==> config.mk <==
export PLATFORM = asap7
export DESIGN_NAME = alu_result_accumulator_flat
export DESIGN_NICKNAME = d
export VERILOG_FILES = /design/src/rtl/alu_result_accumulator_if.sv /design/src/rtl/alu_result_accumulator.sv /design/src/flat_wrapper.sv
export SDC_FILE = /design/constraint.sdc
export NUM_CORES = 1
export LEC_CHECK = 0
export BUFFER_PORTS_ARGS = -buffer_cell BUFx3_ASAP7_75t_R
export CORE_MARGIN = 2
export CORE_UTILIZATION = 35
export CORNER = BC
export DETAILED_ROUTE_END_ITERATION = 12
export GPL_TIMING_DRIVEN = 0
export PLACE_DENSITY = 0.58
export SETUP_SLACK_MARGIN = 5.0
export SYNTH_ARGS = -nofsm -noshare
export SYNTH_HDL_FRONTEND = slang
export SYNTH_SLANG_ARGS = --single-unit
==> constraint.sdc <==
# times in ps, capacitances in fF
create_clock -name clk -period 320 [get_ports clk]
set_input_delay 16 -clock clk [delete_from_list [all_inputs] [get_ports clk]]
set_output_delay 16 -clock clk [all_outputs]
set_load 0.5 [all_outputs]
==> src/rtl/alu_result_accumulator_if.sv <==
// Command handshake and ALU-side bus for alu_result_accumulator.
// slave = accumulator side, master = command source plus the combinational ALU.
interface alu_result_accumulator_if #(
  parameter int WIDTH     = 16,
  parameter int RES_WIDTH = 32
);
  // cmd_valid/cmd_ready: a command transfers on a rising edge where both are high;
  // the source holds cmd_op/cmd_data stable while cmd_valid is high and not yet accepted.
  logic                 cmd_valid;
  logic                 cmd_ready;
  logic [3:0]           cmd_op;
  logic [WIDTH-1:0]     cmd_data;
  logic [WIDTH-1:0]     alu_input1;
  logic [WIDTH-1:0]     alu_input2;
  logic [3:0]           alu_op_code;
  logic [RES_WIDTH-1:0] alu_output1;
  logic [1:0]           alu_err_code;
  logic [RES_WIDTH-1:0] acc;
  logic [3:0]           err_sticky;
  logic                 done;

  modport slave (
    input  cmd_valid, cmd_op, cmd_data, alu_output1, alu_err_code,
    output cmd_ready, alu_input1, alu_input2, alu_op_code, acc, err_sticky, done
  );

  modport master (
    output cmd_valid, cmd_op, cmd_data, alu_output1, alu_err_code,
    input  cmd_ready, alu_input1, alu_input2, alu_op_code, acc, err_sticky, done
  );
endinterface

==> src/rtl/alu_result_accumulator.sv <==
// Command/accumulator stage around a combinational ALU: drive operands, wait, capture.
// Optional ACC_LOCK_ON_ERR_EN: after any sticky error, only CLEAR executes.
module alu_result_accumulator #(
  parameter int WIDTH         = 16,
  parameter int RES_WIDTH     = 32,
  parameter int SETTLE_CYCLES = 2
) (
  input  logic                     clk,
  input  logic                     rst,
  alu_result_accumulator_if.slave  bus,
  output logic [1:0]               state_dbg
);

  localparam int CNT_W = (SETTLE_CYCLES > 1) ? $clog2(SETTLE_CYCLES) : 1;
  localparam logic [3:0] OP_CLEAR = 4'd8;
  localparam logic [3:0] OP_LOAD  = 4'd9;

  typedef enum logic [1:0] {IDLE = 2'd0, SETTLE = 2'd1, CAPTURE = 2'd2} state_t;

  state_t               state;
  logic [CNT_W-1:0]     cnt;
  logic [RES_WIDTH-1:0] acc_q;
  logic [3:0]           err_q;
  logic                 done_q;
  logic [WIDTH-1:0]     in1_q;
  logic [WIDTH-1:0]     in2_q;
  logic [3:0]           op_q;

  logic is_alu_op;
  logic is_clear;
  logic is_load;
  logic acc_trunc;
  logic lock_hit;

  assign is_alu_op = (bus.cmd_op <= 4'd4);
  assign is_clear  = (bus.cmd_op == OP_CLEAR);
  assign is_load   = (bus.cmd_op == OP_LOAD);
  // acc fits in a signed WIDTH operand only if all bits from WIDTH-1 upward agree
  assign acc_trunc = ~((&acc_q[RES_WIDTH-1:WIDTH-1]) | ~(|acc_q[RES_WIDTH-1:WIDTH-1]));

`ifdef ACC_LOCK_ON_ERR_EN
  assign lock_hit = (err_q != 4'd0) && !is_clear;
`else
  assign lock_hit = 1'b0;
`endif

  always_ff @(posedge clk or posedge rst) begin
    if (rst) begin
      state  <= IDLE;
      cnt    <= '0;
      acc_q  <= '0;
      err_q  <= '0;
      done_q <= 1'b0;
      in1_q  <= '0;
      in2_q  <= '0;
      op_q   <= '0;
    end else begin
      done_q <= 1'b0;
      case (state)
        IDLE: begin
          if (bus.cmd_valid) begin
            if (lock_hit) begin
              done_q <= 1'b1;
            end else if (is_clear) begin
              acc_q  <= '0;
              err_q  <= '0;
              done_q <= 1'b1;
            end else if (is_load) begin
              acc_q  <= {{(RES_WIDTH-WIDTH){bus.cmd_data[WIDTH-1]}}, bus.cmd_data};
              done_q <= 1'b1;
            end else if (is_alu_op) begin
              in1_q <= acc_q[WIDTH-1:0];
              in2_q <= bus.cmd_data;
              op_q  <= bus.cmd_op;
              cnt   <= CNT_W'(SETTLE_CYCLES - 1);
              if (acc_trunc) err_q[2] <= 1'b1;
              state <= (SETTLE_CYCLES == 1) ? CAPTURE : SETTLE;
            end else begin
              err_q[3] <= 1'b1;
              done_q   <= 1'b1;
            end
          end
        end
        SETTLE: begin
          cnt <= cnt - 1'b1;
          if (cnt == CNT_W'(1)) state <= CAPTURE;
        end
        CAPTURE: begin
          if (bus.alu_err_code != 2'b00) err_q[1:0] <= err_q[1:0] | bus.alu_err_code;
          else                           acc_q      <= bus.alu_output1;
          done_q <= 1'b1;
          state  <= IDLE;
        end
        default: state <= IDLE;
      endcase
    end
  end

  assign bus.cmd_ready   = (state == IDLE);
  assign bus.alu_input1  = in1_q;
  assign bus.alu_input2  = in2_q;
  assign bus.alu_op_code = op_q;
  assign bus.acc         = acc_q;
  assign bus.err_sticky  = err_q;
  assign bus.done        = done_q;
  assign state_dbg       = state;

endmodule

==> src/flat_wrapper.sv <==
// flat-port wrapper written by rule: the top's interface ports become plain ports
module alu_result_accumulator_flat 
#(
  parameter int WIDTH         = 16,
  parameter int RES_WIDTH     = 32,
  parameter int SETTLE_CYCLES = 2
)
  (clk, rst, state_dbg, bus_cmd_valid, bus_cmd_op, bus_cmd_data, bus_alu_output1, bus_alu_err_code, bus_cmd_ready, bus_alu_input1, bus_alu_input2, bus_alu_op_code, bus_acc, bus_err_sticky, bus_done);
  alu_result_accumulator_if #(.WIDTH(WIDTH), .RES_WIDTH(RES_WIDTH)) bus_i ();
  input  logic clk;
  input  logic rst;
  output logic [1:0] state_dbg;
  input wire logic [$bits(bus_i.cmd_valid)-1:0] bus_cmd_valid;
  input wire logic [$bits(bus_i.cmd_op)-1:0] bus_cmd_op;
  input wire logic [$bits(bus_i.cmd_data)-1:0] bus_cmd_data;
  input wire logic [$bits(bus_i.alu_output1)-1:0] bus_alu_output1;
  input wire logic [$bits(bus_i.alu_err_code)-1:0] bus_alu_err_code;
  output wire logic [$bits(bus_i.cmd_ready)-1:0] bus_cmd_ready;
  output wire logic [$bits(bus_i.alu_input1)-1:0] bus_alu_input1;
  output wire logic [$bits(bus_i.alu_input2)-1:0] bus_alu_input2;
  output wire logic [$bits(bus_i.alu_op_code)-1:0] bus_alu_op_code;
  output wire logic [$bits(bus_i.acc)-1:0] bus_acc;
  output wire logic [$bits(bus_i.err_sticky)-1:0] bus_err_sticky;
  output wire logic [$bits(bus_i.done)-1:0] bus_done;
  assign bus_i.cmd_valid = bus_cmd_valid;
  assign bus_i.cmd_op = bus_cmd_op;
  assign bus_i.cmd_data = bus_cmd_data;
  assign bus_i.alu_output1 = bus_alu_output1;
  assign bus_i.alu_err_code = bus_alu_err_code;
  assign bus_cmd_ready = bus_i.cmd_ready;
  assign bus_alu_input1 = bus_i.alu_input1;
  assign bus_alu_input2 = bus_i.alu_input2;
  assign bus_alu_op_code = bus_i.alu_op_code;
  assign bus_acc = bus_i.acc;
  assign bus_err_sticky = bus_i.err_sticky;
  assign bus_done = bus_i.done;
  alu_result_accumulator #(.WIDTH(WIDTH), .RES_WIDTH(RES_WIDTH), .SETTLE_CYCLES(SETTLE_CYCLES)) u_core (.clk(clk), .rst(rst), .bus(bus_i), .state_dbg(state_dbg));
endmodule
==> impl_metrics.json, run 1 <==
{
  "outcome": "complete, no violations",
  "synth_compound_area_share_pct": 20.9,
  "relSlewSlack_pct": 78.1,
  "p_per_area_mw_per_mm2": 20900,
  "cpLargestDelayFamily": "buffers and inverters",
  "synth_comb_area_leader": "compound AO/OA/AOI/OAI gates",
  "port_buffers": 132,
  "rrSetupSlack_ps": 113,
  "initial_utilization_pct": 35.9,
  "vias_per_cell": 5.68,
  "grtUsagem3_pct": 12.5,
  "synth-seq-cells": 76,
  "crit_arrival_ps": 241,
  "numCtsBuffers": 9,
  "dr.pass1.iters": 4,
  "antenna_left": 0,
  "yosysUniqueCellTypes": 27,
  "clkSlewWorstSetupHoldPaths_ps": 17,
  "dp_hpwl_um": 1160,
  "regArea_um2": 28.8,
  "cp.required_ps": 353,
  "power.switching_uw": 542,
  "pwr-share-comb_pct": 45.5,
  "hold_viol": 0,
  "die-area_um2": 276,
  "cp.buffers_inverters": 3,
  "slew_violations": 0,
  "synthAdderAreaFrac_pct": 0,
  "syn_inst": 400,
  "path_class": "flop to flop",
  "cts_resized": 0,
  "drtIter0Drc": 65,
  "drc": 0,
  "grt.total_usage_pct": 6.55,
  "finalSetupViolCount": 0,
  "syn_to_final_growth_pct": 48.3,
  "rows": 46,
  "crit_fanout": 10,
  "num_vias": 4622,
  "wl_per_cell_um": 1.80,
  "synth_simple_gate_area_share_pct": 15.1,
  "grtUsagem4_pct": 3.03,
  "place_area_um2": 74.0,
  "drive_above_1_share_pct": 47.6,
  "fillers": 861,
  "rsz0062_at_grt": "no",
  "synth_top_flop_cell": "DFFASRHQNx1",
  "cts_htree_levels": 3,
  "fp.dieW_um": 16.6,
  "multiInputGateArea_um2": 20.1,
  "fmax_ghz": 4.83,
  "first_global_vias": 4437,
  "clock-skew-final_ps": 3.49,
  "ys_async_sr_fraction_pct": 100,
  "p_int_mw": 1.18,
  "fin_crit_ps": 207,
  "finalCritPeriodShare_pct": 64.7,
  "top_usage_layer": "M2",
  "power_frac_clock_pct": 13.5,
  "cts_buffer_depth": 2,
  "worst-slew-pin-transition_ps": 70.2,
  "max_stage_delay_ps": 51,
  "io_pins": 133,
  "ys_warn_count": 1,
  "synth-seq-area-share_pct": 51.6,
  "synth-xor-area-share_pct": 0,
  "crit_cells": 6,
  "seqPwrFrac_pct": 41.0,
  "core_um2": 156,
  "cts_setup_buffers": 0,
  "use_m2_pct": 13.5,
  "fin_area_um2": 82.7,
  "crit_top_cell": "BUFx3",
  "drv_cap": 0,
  "grt_pass1_wl_um": 2330,
  "antenna_cells": 0,
  "critical_path.slowest_cell": "DFFASRHQNx1",
  "fin_nets": 775,
  "r2r_cells": 6,
  "grt_overflow": 0,
  "power.total_mw": 1.73,
  "clock-sinks": 76,
  "switching_share_pct": 31.4,
  "critPathCaptureType": "flop",
  "worstSkewPairLatency_ps": 47,
  "gp_congestion": 0.554,
  "die_h_um": 16.6,
  "hold_class": "input port to async pin",
  "avgSynthCellArea_um2": 0.140,
  "startpoint_type": "flop",
  "cts_root_buf": "BUFx4",
  "setup_tns_ps": 0,
  "p_leak_nw": 44.5,
  "irDropWorstVdd_uv": 4030,
  "cts_tree": "done",
  "grt_max_degree": 35,
  "synth_area_um2": 55.8,
  "drt-total-wl_um": 1470,
  "path_cells": "BUFx3, AND2x2, BUFx3, AOI22x1, BUFx3, OA21x2"
}
## worst register-to-register path, delay by kind of cell (launching register included)
kind                   cells  stage delay [ps]
DFF                        1               51
AOI/OAI and AO/OA          2               48
and+or+nand+nor            1               19
buffers and inverters      3               77
## sequential cells by signal, indices dropped and copies added (netlist names)
name	count
u_core.bus.acc	32
u_core.bus.alu_input1	16
u_core.bus.alu_input2	16
u_core.bus.alu_op_code	4
u_core.bus.done	1
u_core.bus.err_sticky	4
u_core.cnt	1
u_core.state_dbg	2
## final cells by class
cell class              count  share of cell area [%]
plain buffers              21                    2.43
clock buffers              14                    1.87
clock inverters             1                  0.0881
inverters                 110                    5.90
multi-input cells         192                    24.3
flip-flops and latches     76                    34.8
well taps                  92                    3.24
tie cells                  76                    4.02
repair buffers            232                    23.4
## stage by stage
step	utilization, %	hold WS [ps]	cells	worst slack, ps
2_1_floorplan	-	18.9	475	134
3_3_place_gp	47.1	31.6	699	113
3_5_place_dp	47.5	29.7	701	116
4_1_cts	53.2	2.70	814	112
5_1_grt	53.2	1.88	814	107
6_report	53.2	3.41	814	113
## metal layers
| metal | vias to the layer above | wire, µm |
|---|---|---|
| M4 | 88 | 142 |
| M1 | 1801 | - |
| M7 | - | 0 |
| M3 | 282 | 674 |
| M2 | 2451 | 558 |
| M6 | 0 | 0 |
| M5 | 0 | 90 |
## power groups by stage
stage	Sequential, mW	Combinational (mW)	Clock (mW)
2_1_floorplan	0.706	0.448	0
3_3_place_gp	0.721	0.757	0
3_5_place_dp	0.719	0.764	0
4_1_cts	0.709	0.799	0.237
5_1_grt	0.718	0.836	0.247
6_report	0.707	0.786	0.232
## worst paths after layout
kind	from	endpoint
max	u_core.state_dbg[0]	u_core.bus.acc[3]
min	rst	u_core.bus.acc[26]
max reg2reg	u_core.state_dbg[0]	u_core.bus.acc[3]
min reg2reg	u_core.cnt	u_core.cnt
max in group asynchronous	rst	u_core.bus.alu_input2[14]
min in group clk	bus_alu_output1[8]	u_core.bus.acc[8]
## synthesized netlist by cell type (3+ instances only)
| master | number | share of area, % |
|---|---|---|
| AOI21x1 | 4 | 0.84 |
| OA21x2 | 53 | 9.7 |
| OAI22x1 | 17 | 4.4 |
| DFFASRHQNx1 | 76 | 52 |
| AOI22x1 | 18 | 4.7 |
| NAND2x1 | 55 | 8.6 |
| OR4x1 | 4 | 0.73 |
| BUFx2 | 8 | 1.0 |
| BUFx3 | 10 | 1.6 |
| OR2x2 | 16 | 2.5 |
| AND4x1 | 4 | 0.73 |
| AND2x2 | 3 | 0.47 |
| INVx1 | 109 | 8.5 |
| AND3x1 | 5 | 0.78 |
## layout by cell type (no fill, tap or decap), drive strengths merged, types with 3 or more instances in the layout
cell,synthesis,layout
AND2,3,3
OAI22,17,17
OR4,4,4
TIEHI,1,76
NAND2,55,55
INV,110,111
AND3,5,5
AOI21,4,4
AOI22,18,18
OR2,16,16
OA21,53,53
BUF,21,267
AND4,4,4
DFFASRHQN,76,76
## cells by family (layout without fill, tap and decap cells)
logic type / count (synthesis) / after routing
AOI/OAI and AO/OA: 98 / 98
buffers and inverters: 131 / 378
DFF: 76 / 76
other: 1 / 76
and+or+nand+nor: 94 / 94
## timing repair
| action | 4_1_cts | 5_1_grt |
|---|---|---|
| hold buffers | 98 | 0 |
| endpoints found under the setup margin | 0 | 0 |
| hold endpoints to repair | 71 | 0 |
Power figures use the tool's default switching activity.
==> run 2, diff against run 1 <==
==> constraint.sdc (replaced) <==
# times in ps, capacitances in fF
create_clock -name clk -period 200 [get_ports clk]
set_input_delay 10 -clock clk [delete_from_list [all_inputs] [get_ports clk]]
set_output_delay 10 -clock clk [all_outputs]
set_load 0.5 [all_outputs]
==> impl_metrics.json, run 2 (synthesis gave the netlist of run 1 again) <==
{
  "outcome": "complete, no violations",
  "cts_root_buf": "BUFx4",
  "grt_overflow": 0,
  "cts_tree": "done",
  "antenna_cells": 0,
  "fin_area_um2": 87.1,
  "p_per_area_mw_per_mm2": 32300,
  "place_area_um2": 74.0,
  "num_vias": 4851,
  "cts_buffer_depth": 2,
  "irDropWorstVdd_uv": 7190,
  "fp.dieW_um": 16.6,
  "final_cell_mix": "BUFx2, BUFx3, INVx1",
  "relSlewSlack_pct": 81.1,
  "largest_reg_flops": 32,
  "grt_pass1_wl_um": 2430,
  "drc": 0,
  "crit_top_cell": "BUFx3",
  "final_common_cell": "BUFx2",
  "cts_htree_levels": 3,
  "die-area_um2": 276,
  "drive_above_1_share_pct": 51.2,
  "worst-slew-pin-transition_ps": 60.4,
  "die_h_um": 16.6,
  "antenna_left": 0,
  "critical_path.slowest_cell": "DFFASRHQNx1",
  "drv_cap": 0,
  "path_class": "flop to flop",
  "grt.total_usage_pct": 6.78,
  "fmax_ghz": 5.11,
  "wl_per_cell_um": 1.76,
  "clock-skew-final_ps": 3.33,
  "finalCritPeriodShare_pct": 97.9,
  "vias_per_cell": 5.60,
  "clkSlewWorstSetupHoldPaths_ps": 17,
  "rsz0062_at_grt": "yes",
  "worstSkewPairLatency_ps": 47,
  "final_cells": 866,
  "hold_class": "input port to flop",
  "dr.pass1.iters": 4,
  "rows": 46,
  "crit_fanout": 10,
  "fin_crit_ps": 196,
  "gp_congestion": 0.554,
  "crit_arrival_ps": 229,
  "power.total_mw": 2.81,
  "dp_hpwl_um": 1160,
  "rrSetupSlack_ps": 4,
  "path_cells": "BUFx3, INVx1, OR5x1, BUFx3, BUFx4f, NAND2x1, OA21x2",
  "slew_violations": 0,
  "first_global_vias": 4695,
  "finalSetupViolCount": 0,
  "drt-total-wl_um": 1530,
  "io_pins": 133,
  "hold_viol": 0,
  "critPathCaptureType": "flop",
  "numCtsBuffers": 9,
  "core_um2": 156,
  "grt_max_degree": 35,
  "p_leak_nw": 48.8,
  "syn_to_final_growth_pct": 56.1,
  "startpoint_type": "flop",
  "whs_ps": 2.14,
  "cp.required_ps": 233,
  "drtIter0Drc": 51,
  "dp_cells": 701,
  "fin_nets": 827,
  "initial_utilization_pct": 35.9,
  "final_util_pct": 56.0,
  "port_buffers": 132,
  "max_stage_delay_ps": 47,
  "clock-sinks": 76
}
run 2: metal layers:
layer | wire [µm] | GRT usage (%) | part of all wire (%) | up-vias
M7 | 0 | 0 | 0 | -
M6 | 0 | 0 | 0 | 0
M5 | 83 | 2.81 | 5.4 | 0
M4 | 139 | 3.03 | 9.1 | 85
M3 | 730 | 13.4 | 48 | 273
M2 | 573 | 13.9 | 38 | 2588
M1 | - | - | - | 1905
run 2: repair_timing:
item                                   CTS  global route
gates cloned                             0             1
setup endpoints to repair               29            56
gates resized for setup                  5             6
hold buffers                           141             4
pin swaps                                1             1
setup buffers                            3             3
endpoints found under the hold margin   72             5
run 2: power breakdown:
group	switching (mW)	internal (mW)
Sequential	0.193	0.940
Combinational	0.502	0.804
Clock	0.188	0.185
Total	0.883	1.93
run 2: final cells by class:
| class | instances | area (µm²) |
|---|---|---|
| clock buffer | 14 | 1.55 |
| tap | 92 | 2.68 |
| sequential | 76 | 28.8 |
| fill | 856 | 68.5 |
| buffer | 19 | 2.13 |
| tie | 76 | 3.32 |
| timing repair buffer | 286 | 23.5 |
| clock inverter | 1 | 0.0729 |
| inverter | 110 | 4.88 |
| multi-input combinational | 192 | 20.1 |
run 2: stage by stage:
stage	TNS [ps]	setup WS, ps
6_report	0	4.14
5_1_grt	0	2.43
4_1_cts	0	5.84
3_5_place_dp	-51.0	-4.35
3_3_place_gp	-34.9	-2.24
2_1_floorplan	0	13.9
run 2: critical path: cells and delay by family, from the launching register on:
kind / cells / cell delay [ps]
buf+inv: 4 / 74
simple gates: 2 / 38
compound gates: 1 / 16
flops: 1 / 47
run 2: worst paths after layout:
check | from | endpoint | cells after the start
worst max-delay path | u_core.state_dbg[0] | u_core.bus.alu_input1[9] | 7
worst max register to register | u_core.state_dbg[0] | u_core.bus.alu_input1[9] | 7
min in group asynchronous | rst | u_core.bus.alu_input2[8] | 5
worst min register to register | u_core.cnt | u_core.cnt | 1
worst min-delay path | bus_cmd_data[12] | u_core.bus.alu_input2[12] | 4
max in group asynchronous | rst | u_core.bus.acc[2] | 5
==> run 3, diff against run 2 <==
--- a/config.mk
+++ b/config.mk
@@ -11,7 +11,9 @@
 export CORNER = BC
 export DETAILED_ROUTE_END_ITERATION = 12
 export GPL_TIMING_DRIVEN = 0
+export MAX_ROUTING_LAYER = M5
 export PLACE_DENSITY = 0.58
+export REMOVE_ABC_BUFFERS = 1
 export SETUP_SLACK_MARGIN = 5.0
 export SYNTH_ARGS = -nofsm -noshare
 export SYNTH_HDL_FRONTEND = slang
==> constraint.sdc (replaced) <==
# times in ps, capacitances in fF
create_clock -name clk -period 200 [get_ports clk]
set_input_delay 10 -clock clk [delete_from_list [all_inputs] [get_ports clk]]
set_output_delay 10 -clock clk [all_outputs]
set_load 2 [all_outputs]
==> impl_metrics.json, run 3 (synthesis gave the netlist of run 1 again) <==
{
  "fin_nets": 844,
  "dp_hpwl_um": 1040,
  "final_util_pct": 57.6,
  "final_common_cell": "BUFx2",
  "hold_depth": 4,
  "relSlewSlack_pct": 56.9,
  "top_layer_used": "M5",
  "clock-sinks": 76,
  "critPathCaptureType": "flop",
  "fillers": 823,
  "largest_reg_flops": 32,
  "drc": 0,
  "port_buffers": 132,
  "fmax_ghz": 5.04,
  "rrSetupSlack_ps": 2,
  "drt-total-wl_um": 1670,
  "place_area_um2": 72.3,
  "startpoint_type": "flop",
  "path_class": "flop to flop",
  "die_h_um": 16.6,
  "initial_utilization_pct": 35.9,
  "num_vias": 5015,
  "r2r_cells": 7,
  "cts_htree_levels": 3,
  "gp_congestion": 0.591,
  "antenna_left": 0,
  "rows": 46,
  "grt_overflow": 0,
  "p_leak_nw": 52.8,
  "drtIter0Drc": 133,
  "min_to": "u_core.bus.alu_op_code[2]",
  "rsz0062_at_grt": "yes",
  "worst-slew-pin-transition_ps": 138,
  "core_um2": 156,
  "slew_violations": 0,
  "hold_path_startpoint": "bus_cmd_op[2]",
  "grt.total_usage_pct": 9.22,
  "antenna_cells": 0,
  "dr.pass1.iters": 4,
  "wl_per_cell_um": 1.89,
  "worstSkewPairLatency_ps": 47,
  "fin_ws_ps": 1.63,
  "hold_class": "input port to flop",
  "clock-skew-final_ps": 3.66,
  "p_per_area_mw_per_mm2": 33700,
  "r2r-start": "u_core.state_dbg[1]",
  "finalSetupViolCount": 0,
  "syn_to_final_growth_pct": 60.6,
  "timing.rr.end": "u_core.bus.alu_input2[7]",
  "hold_viol": 0,
  "io_pins": 133,
  "grt_pass1_wl_um": 2510,
  "die-area_um2": 276,
  "place_ws_ps": -115,
  "numCtsBuffers": 9,
  "fin_crit_ps": 198,
  "outcome": "complete, no violations",
  "final_cell_mix": "BUFx2, BUFx3, INVx1",
  "grt_max_degree": 40,
  "finalCritPeriodShare_pct": 99.2,
  "cp.required_ps": 233,
  "crit_fanout": 7,
  "drive_above_1_share_pct": 52.8,
  "cts_root_buf": "BUFx4",
  "power.total_mw": 3.02,
  "drv_cap": 0,
  "setup_tns_ps": 0,
  "clkSlewWorstSetupHoldPaths_ps": 18,
  "fin_area_um2": 89.6,
  "cts_buffer_depth": 2,
  "fp.dieW_um": 16.6,
  "wl_m4_um": 164,
  "irDropWorstVdd_uv": 5720,
  "crit_arrival_ps": 231,
  "first_global_vias": 4841,
  "cts_tree": "done",
  "vias_per_cell": 5.68,
  "drt-m2-wl_um": 666,
  "route.m3.wl_um": 758
}
==> run 3: changes by cell type in the layout (fill, tap and decap cells not counted), sizes merged <==
cell | previous run | this run
BUF | 319 | 334
AOI22 | 18 | 19
OR5 | 2 | 3
==> run 3: power breakdown <==
group	leakage, nW	internal, mW	switching (mW)
registers	9.32	0.940	0.196
logic	42.2	0.847	0.660
clock network	1.24	0.185	0.192
==> run 3: repair_timing <==
action | CTS | global route
pin swaps | 6 | 9
setup buffers | 24 | 7
gates cloned | 3 | 4
hold endpoints to repair | 94 | 5
gates resized for setup | 7 | 13
setup endpoints to repair | 70 | 59
hold buffers | 145 | 5
==> run 3: worst max path at each step <==
stage                                   start                         to  slack (ps)
after global placement    u_core.state_dbg[0]  u_core.bus.alu_input1[11]        -187
after CTS                 u_core.state_dbg[0]          u_core.bus.acc[7]           6
after floorplan           u_core.state_dbg[0]   u_core.bus.alu_input1[0]        -144
final                     u_core.state_dbg[1]   u_core.bus.alu_input2[7]           2
after global routing      u_core.state_dbg[1]   u_core.bus.alu_input2[7]        -0.8
after detailed placement  u_core.state_dbg[0]          u_core.bus.acc[1]        -115
==> run 3: through the flow <==
step / std cells / hold WS, ps
finish: 883 / 4.20
global route: 883 / 1.53
CTS: 867 / -0.290
detailed placement: 681 / 26.5
global placement: 678 / 26.0
floorplan: 454 / 13.3
==> run 3: cell type report <==
class / count / area [µm²] / area share (%)
inverter: 110 / 4.93 / 5.50
tie: 76 / 3.32 / 3.71
sequential: 76 / 28.8 / 32.1
tap: 92 / 2.68 / 2.99
timing repair buffer: 320 / 27.6 / 30.8
clock buffer: 14 / 1.55 / 1.72
clock inverter: 1 / 0.0729 / 0.0813
multi-input combinational: 194 / 20.6 / 23.0
==> run 3: worst max-delay path, stage by stage, from the launching register on <==
cell and delay, ps:
DFFASRHQNx1 44, BUFx6f 17, INVx6 6, OR5x2 47, BUFx6f 18, BUFx16f 15, NAND2x1 11, OA21x2 17
==> run 3: metal layers <==
layer | global-route usage [%] | vias up
M1 | - | 1946
M2 | 15.8 | 2704
M3 | 13.3 | 296
M4 | 2.98 | 69
M5 | 2.66 | 0
M6 | - | 0
M7 | - | -
